$ cat src/rtl/sd_spi_master.sv
// sd_spi_master: byte-level SPI master (mode 0, MSB first) for the SD card pins.
// It exchanges a single byte, or runs a read burst in which the first byte
// transmitted is din and the remaining bytes are 0xFF fill. sdclk runs at one
// of two selectable divided rates. The block also sequences the chip select.
module sd_spi_master #(
    parameter int unsigned DIV_SLOW = 34,  // half-period minus 1, slow/init mode
    parameter int unsigned DIV_FAST = 0    // half-period minus 1, fast/data mode
) (
    input  logic       fclk,
    input  logic       rst_n,
    input  logic       cs_ctl,
    input  logic       speed,
    input  logic       start,
    input  logic [7:0] din,
    input  logic [9:0] cnt,
    input  logic       abort,
    output logic [7:0] dout,
    output logic       dout_stb,
    output logic       busy,
    output logic       sdcs_n,
    output logic       sdclk,
    output logic       sddo,
    input  logic       sddi
);

    localparam logic [0:0] ST_IDLE  = 1'b0;
    localparam logic [0:0] ST_SHIFT = 1'b1;

    localparam logic [7:0] DIV_S = 8'(DIV_SLOW);
    localparam logic [7:0] DIV_F = 8'(DIV_FAST);

    logic [0:0] state_q, state_d;
    logic [7:0] hc_q, hc_d;        // half-period down-counter
    logic [7:0] div_q, div_d;      // reload value latched at start
    logic [7:0] tx_q, tx_d;        // transmit shifter, bit 7 is on sddo
    logic [7:0] rx_q, rx_d;        // receive shifter, fills from the LSB
    logic [2:0] bit_q, bit_d;      // falling edges seen in the current byte
    logic [9:0] bytes_q, bytes_d;  // bytes still to go after the current one
    logic [7:0] dout_q, dout_d;
    logic       stb_q, stb_d;
    logic       busy_q, busy_d;
    logic       cs_n_q, cs_n_d;
    logic       sdclk_q, sdclk_d;
    logic       sddo_q, sddo_d;

    logic       tick;       // half-period boundary: sdclk toggles this cycle
    logic       byte_done;  // 8th falling edge of the current byte

    assign tick      = (state_q == ST_SHIFT) && (hc_q == '0);
    assign byte_done = tick && sdclk_q && (bit_q == 3'd7);

    // Next-state logic for the transfer FSM, shifters and pin registers.
    always_comb begin
        // NOTE: every signal gets a default before any branch so that no
        // path leaves it unassigned; a missing default infers a latch.
        state_d  = state_q;
        hc_d     = hc_q;
        div_d    = div_q;
        tx_d     = tx_q;
        rx_d     = rx_q;
        bit_d    = bit_q;
        bytes_d  = bytes_q;
        dout_d   = dout_q;
        stb_d    = 1'b0;
        busy_d   = busy_q;
        cs_n_d   = cs_n_q;
        sdclk_d  = sdclk_q;
        sddo_d   = sddo_q;

        case (state_q)
            ST_IDLE: begin
                // Chip select only tracks cs_ctl between transfers, so a
                // change requested mid-burst lands on the first idle cycle.
                cs_n_d  = ~cs_ctl;
                sdclk_d = 1'b0;
                sddo_d  = 1'b1;
                if (start) begin
                    state_d = ST_SHIFT;
                    busy_d  = 1'b1;
                    tx_d    = din;
                    sddo_d  = din[7];
                    bytes_d = cnt;
                    bit_d   = 3'd0;
                    div_d   = speed ? DIV_F : DIV_S;
                    hc_d    = speed ? DIV_F : DIV_S;
                end
            end

            default: begin  // ST_SHIFT
                if (tick) begin
                    hc_d    = div_q;
                    sdclk_d = ~sdclk_q;
                    if (!sdclk_q) begin
                        // Rising edge: sample MISO.
                        rx_d = {rx_q[6:0], sddi};
                    end else if (bit_q == 3'd7) begin
                        // Final falling edge of the byte: publish it.
                        stb_d  = 1'b1;
                        dout_d = rx_q;
                        bit_d  = 3'd0;
                        if (bytes_q != '0 && !abort) begin
                            bytes_d = bytes_q - 10'd1;
                            tx_d    = 8'hFF;
                            sddo_d  = 1'b1;
                        end else begin
                            state_d = ST_IDLE;
                            busy_d  = 1'b0;
                            sddo_d  = 1'b1;
                        end
                    end else begin
                        // Falling edge: present the next MOSI bit.
                        bit_d  = bit_q + 3'd1;
                        tx_d   = {tx_q[6:0], 1'b1};
                        sddo_d = tx_q[6];
                    end
                end else begin
                    hc_d = hc_q - 8'd1;
                end

                // Abort drops the partial byte; a coincident byte completion
                // was already handled above and ends the transfer itself.
                if (abort && !byte_done) begin
                    state_d = ST_IDLE;
                    busy_d  = 1'b0;
                    sdclk_d = 1'b0;
                    sddo_d  = 1'b1;
                    bit_d   = 3'd0;
                    hc_d    = '0;
                end
            end
        endcase
    end

    // State register; async reset returns the pins to their idle levels.
    always_ff @(posedge fclk or negedge rst_n) begin
        // NOTE: sequential state uses non-blocking assignments only, so every
        // register samples the values from before this clock edge.
        if (!rst_n) begin
            state_q <= ST_IDLE;
            hc_q    <= '0;
            div_q   <= '0;
            tx_q    <= 8'hFF;
            rx_q    <= 8'hFF;
            bit_q   <= '0;
            bytes_q <= '0;
            dout_q  <= 8'hFF;
            stb_q   <= 1'b0;
            busy_q  <= 1'b0;
            cs_n_q  <= 1'b1;
            sdclk_q <= 1'b0;
            sddo_q  <= 1'b1;
        end else begin
            state_q <= state_d;
            hc_q    <= hc_d;
            div_q   <= div_d;
            tx_q    <= tx_d;
            rx_q    <= rx_d;
            bit_q   <= bit_d;
            bytes_q <= bytes_d;
            dout_q  <= dout_d;
            stb_q   <= stb_d;
            busy_q  <= busy_d;
            cs_n_q  <= cs_n_d;
            sdclk_q <= sdclk_d;
            sddo_q  <= sddo_d;
        end
    end

    assign dout     = dout_q;
    assign dout_stb = stb_q;
    assign busy     = busy_q;
    assign sdcs_n   = cs_n_q;
    assign sdclk    = sdclk_q;
    assign sddo     = sddo_q;

endmodule

$ cat config.mk
export PLATFORM = asap7
export DESIGN_NAME = sd_spi_master
export DESIGN_NICKNAME = d
export VERILOG_FILES = /design/src/rtl/sd_spi_master.sv
export SDC_FILE = /design/constraint.sdc
export NUM_CORES = 1
export LEC_CHECK = 0
export BUFFER_PORTS_ARGS = -buffer_cell BUFx2_ASAP7_75t_R
export CORE_ASPECT_RATIO = 1.25
export CORE_MARGIN = 0.75
export CORE_UTILIZATION = 59
export CORNER = TC
export DETAILED_ROUTE_END_ITERATION = 6
export PLACE_DENSITY = 0.9
export SETUP_SLACK_MARGIN = 40.0
export SLEW_MARGIN = 25
export SYNTH_ARGS = -nofsm -noshare
export SYNTH_HDL_FRONTEND = slang
export SYNTH_SLANG_ARGS = --single-unit
$ cat constraint.sdc
# times in ps, capacitances in fF
create_clock -name fclk -period 410 [get_ports fclk]
set_input_delay 82 -clock fclk [delete_from_list [all_inputs] [get_ports fclk]]
set_output_delay 82 -clock fclk [all_outputs]
set_load 1 [all_outputs]
==> impl_metrics.yaml, run 1 <==
power:
  switchingPower_uw: 220
  power.total_uw: 553
  switching_share_pct: 39.7
  power_frac_comb_pct: 40.6
  power.internal_uw: 333
  cellLeakagePower_uw: 0.0310
  ir_worst_vdd_v: 0.00287
  cellPowerDensity_nw_per_um2: 11600
  sequentialPowerShare_pct: 46.2
  p_clk_share_pct: 13.1
synthesis:
  synth_seq_cells: 51
  synth_top_area_share_pct: 46.8
  netlist-cell-type-count: 33
  synth_top_area_cell: "DFFASRHQNx1_ASAP7_75t_R"
  synthesis.instances: 288
  yosys_warnings: 1
  ys_top_cells_by_area: "DFFASRHQNx1_ASAP7_75t_R, OAI21x1_ASAP7_75t_R, AO21x1_ASAP7_75t_R, OA21x2_ASAP7_75t_R, AND3x1_ASAP7_75t_R"
  netlist_area_um2: 41.3
  synth.yosys.seq_area_share_pct: 46.8
  synth.avg_cell_area_um2: 0.143
floorplanning:
  dieWidth_um: 8.98
  ioPinCount: 38
  core.rowCount: 34
  start_util_pct: 60.4
  dieArea_um2: 97.5
  core_footprint_um2: 68.4
  die_height_um: 10.9
critical_path:
  cp-end-kind: "register"
  timing.critical_path.from: "state_q$_DFF_PN0_"
  critical_path_peak_fanout: 30
  timing.critical_path.required_ps: 455
  r2r-start: "state_q$_DFF_PN0_"
  worstSetupStartpointType: "register"
  r2r.worst_path.cells: 6
  critical_path.reg2reg.endpoint: "bytes_q[8]$_DFFE_PN0P_"
  timing_worst_setup_path_type: "reg -> reg"
  r2r_slack_ps: 55
  worst-endpoint-arrival_ps: 400
sta:
  skew_ps: 7.10
  slew_headroom_pct: 35.6
  setup_viol_count_final: 0
  actual_slew_at_the_worst_max_slew_pin_ps: 206
  finalCritPeriodShare_pct: 86.6
  layout_min_cycle_time_ps: 355
  totalNegativeSetupSlack_ps: 0
  rsz0062_at_grt: "no"
  timing.final.max_slew_violations: 0
  timing.final.hold_violations: 0
  max_freq_ghz: 2.82
placed_design:
  gp_congestion: 0.533
  placed_cells: 433
  place_hpwl_um: 532
  detailed_place.area_um2: 47.1
  port-buffer-count: 37
global_route:
  overall_fraction_of_global_route_tracks_in_use_pct: 9.24
  grt_pass1_vias: 2707
  grt_max_degree: 40
  grt_first_pass_wirelength_um: 1170
  grt_overflow_total: 0
detailed_routing:
  vias_per_cell: 6.49
  highest_routed_metal_layer: "M5"
  detail_route.first_pass.iterations: 4
  route.m4.wl_um: 64
  dr.first_iter.drc_count: 76
  drt_m2_wl_um: 226
  routed_wire_length_per_instance_um: 1.61
  m3_wirelength_um: 392
  route.vias.total: 2863
  wirelength_um: 710
  final_antenna_net_count: 0
  detail_route.drc_violations: 0
worst_hold_path:
  worst_hold_path.endpoint: "rx_q[0]$_DFFE_PN1P_"
  worst_hold_path_type: "in -> reg"
  min_from: "sddi"
  worstHoldPathCells: 2
clocking:
  clk_pin_slew_worst_setup_hold_paths_ps: 50
  tritoncts_buffers: 5
  cts.sink_count: 51
  holdBufCountCts: 0
  post_cts.repair.setup_buffers: 0
  clock_tree.htree_level_count: 2
  post_cts_resize_count: 0
  ctsRootBufferMaster: "BUFx2_ASAP7_75t_R"
  tritoncts: "done"
  max-clock-path-buffers: 2
  clkLatencyLatePin_ps: 60
cells_and_area:
  utilization_pct: 69.9
  area.growth.synth_to_final_pct: 15.8
  insertedDiodeCount: 0
  stdcell_count: 441
  finalNetCount: 397
  final_layout_size_suffix_gt1_share_pct: 25.7
  final_area_um2: 47.8
run:
  cap_violations: 0
outcome:
  status: "completed"
logic make-up after synthesis:
logic type / count (synthesis) / synth area share (%)
AOI/OAI and AO/OA: 92 / 24.6
and+or+nand+nor: 88 / 20.0
buffers and inverters: 54 / 7.66
DFF: 51 / 46.8
xor gates and xnor gates: 2 / 0.777
other: 1 / 0.106
metal layers:
| layer | GRT usage, % | up-vias |
|---|---|---|
| M7 | 0 | - |
| M6 | 0 | 0 |
| M5 | 3.04 | 0 |
| M4 | 2.42 | 40 |
| M3 | 20.5 | 166 |
| M2 | 18.8 | 1554 |
| M1 | - | 1103 |
synthesized netlist by cell type (all sizes together):
library cell and number:
DFFASRHQN 51, INV 40, AO21 23, AND3 21, NAND2 21, OA21 19
OAI21 19, AND2 16, AOI21 14, BUF 14, OR3 9, AO22 7
NOR2 6, AND5 5, AO32 3, AOI22 3, OR4 3, OR5 3
AND4 2, XNOR2 2, AO221 1, AOI211 1, NAND3 1, OA211 1
OA22 1, OR2 1, TIEHI 1
worst max-delay path, stage by stage (launching register included):
cell	delay, ps
DFFASRHQNx1_ASAP7_75t_R	98
BUFx3_ASAP7_75t_R	57
NAND2x1_ASAP7_75t_R	56
AOI211x1_ASAP7_75t_R	33
BUFx3_ASAP7_75t_R	44
OAI21x1_ASAP7_75t_R	14
AO22x2_ASAP7_75t_R	28
area by class of cell:
| type | count | area, um^2 |
|---|---|---|
| clock inverters | 2 | 0.190 |
| flip-flops and latches | 51 | 19.3 |
| inverters | 40 | 1.75 |
| repair buffers | 41 | 3.05 |
| well taps | 68 | 1.98 |
| multi-input cells | 182 | 18.7 |
| fillers | 362 | 20.6 |
| clock buffers | 6 | 0.539 |
| tie cells | 51 | 2.23 |
registers in the layout, indices dropped and copies added (netlist names):
register	flops
rx_q	8
div_q	1
sdcs_n	1
dout_stb	1
hc_q	8
bit_q	3
tx_q	7
sdclk	1
bytes_q	10
busy	1
state_q	1
dout	8
sddo	1
placed cells by master, fill, tap and decap left out:
cell                     instances
AO32x1_ASAP7_75t_R               3
AND3x1_ASAP7_75t_R              21
AO221x1_ASAP7_75t_R              1
AND5x2_ASAP7_75t_R               1
AND5x1_ASAP7_75t_R               4
NAND3x1_ASAP7_75t_R              1
NAND2x1_ASAP7_75t_R             21
XNOR2x2_ASAP7_75t_R              2
OAI21x1_ASAP7_75t_R             19
OR3x1_ASAP7_75t_R                9
DFFASRHQNx1_ASAP7_75t_R         51
AND2x2_ASAP7_75t_R              16
AO22x1_ASAP7_75t_R               1
AND4x1_ASAP7_75t_R               2
OR2x2_ASAP7_75t_R                1
INVx5_ASAP7_75t_R                1
TIEHIx1_ASAP7_75t_R             51
OR4x1_ASAP7_75t_R                3
OA21x2_ASAP7_75t_R              19
AOI211x1_ASAP7_75t_R             1
AOI21x1_ASAP7_75t_R             14
AO21x1_ASAP7_75t_R              23
OA211x2_ASAP7_75t_R              1
AO22x2_ASAP7_75t_R               6
AOI22x1_ASAP7_75t_R              3
BUFx8_ASAP7_75t_R                1
INVx4_ASAP7_75t_R                1
OR5x1_ASAP7_75t_R                3
OA22x2_ASAP7_75t_R               1
BUFx2_ASAP7_75t_R               42
BUFx3_ASAP7_75t_R                4
INVx1_ASAP7_75t_R               40
NOR2x1_ASAP7_75t_R               6
power by group through the flow:
stage / Sequential, uW / Clock [uW] / Combinational, uW
after floorplan: 247 / 0 / 210
after global placement: 259 / 0 / 218
after detailed placement: 261 / 0 / 223
after CTS: 255 / 72.7 / 223
after global routing: 260 / 77.0 / 234
final: 256 / 72.5 / 225
metrics by stage:
step | setup WS, ps | hold slack, ps
2_1_floorplan | 110 | 53.9
3_3_place_gp | 78.3 | 55.2
3_5_place_dp | 68.8 | 55.6
4_1_cts | 61.4 | 34.6
5_1_grt | 41.6 | 30.5
6_report | 55.0 | 33.7
how the worst max path moves through the flow:
stage / slack (ps) / endpoint
final: 55 / bytes_q[8]$_DFFE_PN0P_
after global routing: 42 / bytes_q[7]$_DFFE_PN0P_
after CTS: 61 / bytes_q[8]$_DFFE_PN0P_
after detailed placement: 69 / bytes_q[7]$_DFFE_PN0P_
after global placement: 78 / bytes_q[8]$_DFFE_PN0P_
after floorplan: 110 / bytes_q[0]$_DFFE_PN0P_
Power figures use the tool's default switching activity.
==> run 2: changes to the inputs <==
--- a/config.mk
+++ b/config.mk
@@ -6,14 +6,16 @@
 export NUM_CORES = 1
 export LEC_CHECK = 0
 export BUFFER_PORTS_ARGS = -buffer_cell BUFx2_ASAP7_75t_R
+export CELL_PAD_IN_SITES_DETAIL_PLACEMENT = 1
+export CELL_PAD_IN_SITES_GLOBAL_PLACEMENT = 1
 export CORE_ASPECT_RATIO = 1.25
 export CORE_MARGIN = 0.75
-export CORE_UTILIZATION = 59
+export CORE_UTILIZATION = 47
 export CORNER = TC
 export DETAILED_ROUTE_END_ITERATION = 6
-export PLACE_DENSITY = 0.9
+export PLACE_DENSITY = 0.89
 export SETUP_SLACK_MARGIN = 40.0
-export SLEW_MARGIN = 25
+export SLEW_MARGIN = 20
 export SYNTH_ARGS = -nofsm -noshare
 export SYNTH_HDL_FRONTEND = slang
 export SYNTH_SLANG_ARGS = --single-unit
==> impl_metrics.yaml, run 2 (synthesis results as in run 1) <==
cells_and_area:
  final_cell_mix: "DFFASRHQNx1_ASAP7_75t_R, TIEHIx1_ASAP7_75t_R, BUFx2_ASAP7_75t_R"
  finalNetCount: 397
  largest_register_ff_count: 10
  final_layout_size_suffix_gt1_share_pct: 25.7
  registers.top_by_ff_count: "bytes_q"
  final_area_um2: 47.9
  insertedDiodeCount: 0
  area.growth.synth_to_final_pct: 16.1
  fillers: 629
placed_design:
  detailedPlace.worstSlack_ps: 84.7
  detailed_place.area_um2: 47.3
  port-buffer-count: 37
  gp_congestion: 0.521
  place_hpwl_um: 584
outcome:
  status: "completed"
detailed_routing:
  wirelength_um: 767
  dr.first_iter.drc_count: 67
  vias_per_cell: 6.35
  detail_route.drc_violations: 0
  routed_wire_length_per_instance_um: 1.71
  detail_route.first_pass.iterations: 2
  final_antenna_net_count: 0
  route.vias.total: 2853
critical_path:
  worstSetupStartpointType: "register"
  timing.critical_path.required_ps: 456
  worst-endpoint-arrival_ps: 379
  cp-end-kind: "register"
  critical_path_peak_fanout: 18
  timing_worst_setup_path_type: "reg -> reg"
clocking:
  ctsRootBufferMaster: "BUFx2_ASAP7_75t_R"
  holdBufCountCts: 0
  post_cts_resize_count: 0
  clk_pin_slew_worst_setup_hold_paths_ps: 48
  tritoncts: "done"
  post_cts.repair.setup_buffers: 0
  max-clock-path-buffers: 2
  cts.sink_count: 51
  clock_tree.htree_level_count: 2
  tritoncts_buffers: 5
  clkLatencyLatePin_ps: 60
power:
  power.internal_uw: 326
  switching_share_pct: 40.3
  sequentialPowerShare_pct: 46.8
  ir_worst_vdd_v: 0.00279
  power_frac_comb_pct: 41.3
  cellPowerDensity_nw_per_um2: 11400
  cellLeakagePower_uw: 0.0308
  switchingPower_uw: 220
  p_clk_share_pct: 11.8
floorplanning:
  die_height_um: 12.0
  ioPinCount: 38
  core_footprint_um2: 85.9
  core.rowCount: 38
  dieWidth_um: 9.88
  start_util_pct: 48.1
  dieArea_um2: 118
global_route:
  grt_pass1_vias: 2821
  grt_overflow_total: 0
  grt_max_degree: 40
  grt_first_pass_wirelength_um: 1270
  overall_fraction_of_global_route_tracks_in_use_pct: 8.25
sta:
  slew_headroom_pct: 34.5
  actual_slew_at_the_worst_max_slew_pin_ps: 209
  skew_ps: 6.50
  rsz0062_at_grt: "no"
  timing.final.ws_setup_ps: 77.1
  finalCritPeriodShare_pct: 81.2
  timing.final.hold_violations: 0
  setup_viol_count_final: 0
  totalNegativeSetupSlack_ps: 0
  timing.final.max_slew_violations: 0
  max_freq_ghz: 3.00
  layout_min_cycle_time_ps: 333
run:
  cap_violations: 0
worst_hold_path:
  worst_hold_path_type: "in -> reg"
## run 2: cell count changes in the layout (fill, tap and decap cells not counted)
cell / delta
BUFx8_ASAP7_75t_R: -1
INVx3_ASAP7_75t_R: +2
INVx5_ASAP7_75t_R: -1
## run 2: worst paths after layout
kind                                       from                endpoint  slack [ps]  cells past startpoint
max in group asynchronous                 rst_n    div_q[1]$_DFFE_PN0P_         244                      2
min in group asynchronous                 rst_n        busy$_DFFE_PN0P_          58                      1
min                                        sddi     rx_q[0]$_DFFE_PN1P_          35                      2
max                        bit_q[0]$_DFFE_PN0P_  bytes_q[0]$_DFFE_PN0P_          77                      6
max reg2reg                bit_q[0]$_DFFE_PN0P_  bytes_q[0]$_DFFE_PN0P_          77                      6
min reg2reg                 tx_q[4]$_DFFE_PN1P_     tx_q[4]$_DFFE_PN1P_          53                      1
## run 2: cell type report
type                       count  area, um^2  area share [%]
clock buffer                   5       0.365           0.761
clock inverter                 3       0.233           0.487
inverter                      40        1.75            3.65
multi-input combinational    182        18.7            39.1
sequential                    51        19.3            40.3
tap                           76        2.22            4.62
tie                           51        2.23            4.65
timing repair buffer          41        3.05            6.36
## run 2: critical path: stages, from the launching register on
cell and delay [ps]:
DFFASRHQNx1_ASAP7_75t_R 93, OR5x1_ASAP7_75t_R 53, OR5x1_ASAP7_75t_R 60, AOI211x1_ASAP7_75t_R 18, BUFx3_ASAP7_75t_R 43, AO21x1_ASAP7_75t_R 26, OA21x2_ASAP7_75t_R 21
## run 2: power groups by stage
| stage | Combinational [uW] | Clock [uW] | Sequential (uW) |
|---|---|---|---|
| after global routing | 237 | 70.2 | 259 |
| after floorplan | 210 | 0 | 247 |
| after global placement | 220 | 0 | 259 |
| after CTS | 226 | 66.1 | 256 |
| final | 225 | 64.4 | 255 |
| after detailed placement | 225 | 0 | 261 |
## run 2: metal layers
layer	vias to the layer above	GRT usage (%)	wire (um)	part of all wire, %
M1	1103	-	-	-
M2	1597	16.1	266	35
M3	122	18.8	423	55
M4	31	2.22	50	6.5
M5	0	2.76	27	3.5
M6	0	0	0	0
M7	-	0	0	0
## run 2: per-stage QoR
stage                     std cells  hold WS, ps  util [%]  power, uW
after global routing            449         29.0      55.8        567
final                           449         34.9      55.8        545
after global placement          441         55.1      55.1        479
after detailed placement        441         55.8      55.1        486
after floorplan                 338         53.9         -        457
after CTS                       449         32.6      55.8        548
==> run 3: changes to the inputs <==
==> constraint.sdc (replaced) <==
# times in ps, capacitances in fF
create_clock -name fclk -period 345 [get_ports fclk]
set_input_delay 69 -clock fclk [delete_from_list [all_inputs] [get_ports fclk]]
set_output_delay 69 -clock fclk [all_outputs]
set_load 1 [all_outputs]
==> impl_metrics.yaml, run 3 (synthesis results as in run 1) <==
critical_path:
  worstSetupStartpointType: "register"
  worst-endpoint-arrival_ps: 350
  critical_path_peak_fanout: 9
  timing.critical_path.required_ps: 395
  timing_worst_setup_path_type: "reg -> reg"
  cp-end-kind: "register"
sta:
  timing.final.hold_violations: 0
  skew_ps: 10.1
  totalNegativeSetupSlack_ps: 0
  timing.final.max_slew_violations: 0
  fin_worst_hold_slack_ps: 13.7
  finalCritPeriodShare_pct: 87.0
  actual_slew_at_the_worst_max_slew_pin_ps: 112
  rsz0062_at_grt: "yes"
  layout_min_cycle_time_ps: 300
  slew_headroom_pct: 65.1
  setup_viol_count_final: 0
  max_freq_ghz: 3.33
floorplanning:
  dieWidth_um: 9.88
  core.rowCount: 38
  ioPinCount: 38
  core_footprint_um2: 85.9
  dieArea_um2: 118
  die_height_um: 12.0
  start_util_pct: 48.1
global_route:
  grt_pass1_vias: 2897
  grt_first_pass_wirelength_um: 1350
  overall_fraction_of_global_route_tracks_in_use_pct: 8.79
  grt_overflow_total: 0
  grt_max_degree: 39
power:
  ir_worst_vdd_v: 0.00339
  cellLeakagePower_uw: 0.0340
  cellPowerDensity_nw_per_um2: 13700
detailed_routing:
  vias_per_cell: 6.41
  detail_route.drc_violations: 0
  dr.first_iter.drc_count: 51
  routed_wire_length_per_instance_um: 1.79
  final_antenna_net_count: 0
  wirelength_um: 826
  detail_route.first_pass.iterations: 2
  route.vias.total: 2957
placed_design:
  gp_congestion: 0.519
  place_hpwl_um: 612
  port-buffer-count: 37
cells_and_area:
  area.growth.synth_to_final_pct: 20.4
  insertedDiodeCount: 0
  final_cell_mix: "DFFASRHQNx1_ASAP7_75t_R, TIEHIx1_ASAP7_75t_R, BUFx2_ASAP7_75t_R"
  registers.top_by_ff_count: "bytes_q"
  finalNetCount: 409
  largest_register_ff_count: 10
  final_layout_size_suffix_gt1_share_pct: 29.1
clocking:
  cts.sink_count: 51
  max-clock-path-buffers: 2
  tritoncts: "done"
  holdBufCountCts: 0
  tritoncts_buffers: 5
  ctsRootBufferMaster: "BUFx2_ASAP7_75t_R"
  clk_pin_slew_worst_setup_hold_paths_ps: 54
  clock_tree.htree_level_count: 2
  clkLatencyLatePin_ps: 64
run:
  cap_violations: 0
worst_hold_path:
  worst_hold_path_type: "in -> async"
outcome:
  status: "completed"
## run 3: changes by cell type in the layout (fill, tap and decap cells not counted), sizes merged
cell and delta:
BUF +12
## run 3: layout make-up
class / instances / area [um^2]
Clock buffer: 5 / 0.365
Clock inverter: 3 / 0.335
Fill cell: 645 / 36.1
Inverter: 40 / 1.76
Multi-Input combinational cell: 182 / 19.0
Sequential cell: 51 / 19.3
Tap cell: 76 / 2.22
Tie cell: 51 / 2.23
Timing Repair Buffer: 53 / 4.45
## run 3: critical path, stage by stage, from the launching register on
cell	delay (ps)
DFFASRHQNx1_ASAP7_75t_R	76
OR5x1_ASAP7_75t_R	55
OR5x1_ASAP7_75t_R	54
AOI211x1_ASAP7_75t_R	28
BUFx6f_ASAP7_75t_R	31
AO21x1_ASAP7_75t_R	20
OA21x2_ASAP7_75t_R	21
## run 3: metrics by stage
step | power [uW] | util (%) | setup WS, ps | cells | area [um^2]
after floorplan | 543 | - | 44.9 | 338 | 43.5
after global placement | 576 | 55.6 | 37.1 | 444 | 47.8
after detailed placement | 584 | 55.6 | 31.1 | 444 | 47.8
after CTS | 674 | 56.9 | 38.3 | 455 | 48.9
after global routing | 705 | 57.9 | 34.6 | 461 | 49.7
final | 680 | 57.9 | 44.9 | 461 | 49.7
## run 3: path summary, 6_finish.rpt
check                                         start  slack [ps]  depth (start not counted)                      to
worst min register to register  tx_q[2]$_DFFE_PN1P_          54                          1     tx_q[2]$_DFFE_PN1P_
max in group asynchronous                     rst_n         212                          2      sdcs_n$_DFFE_PN1N_
min in group fclk                              sddi          16                          2     rx_q[0]$_DFFE_PN1P_
worst max register to register    sdclk$_DFFE_PN0P_          45                          6  bytes_q[0]$_DFFE_PN0P_
worst min-delay path                          rst_n          14                          1    bit_q[0]$_DFFE_PN0P_
worst max-delay path              sdclk$_DFFE_PN0P_          45                          6  bytes_q[0]$_DFFE_PN0P_
## run 3: report_power, final
part           internal (uW)  total (uW)  switching, uW
clock                   21.4        87.7           66.3
sequential               233         297           64.1
combinational            149         296            147
## run 3: timing repair
| action | in CTS | in global routing |
|---|---|---|
| setup endpoints to repair | 25 | 25 |
| gates cloned | 0 | 1 |
| resized for setup | 5 | 5 |
| setup buffers | 3 | 5 |
| pin swaps | 1 | 1 |
## run 3: layer usage
metal,GRT usage [%],wire [um]
M6,0,0
M2,18.0,280
M4,2.25,48
M5,2.76,31
M3,19.6,466
M7,0,0
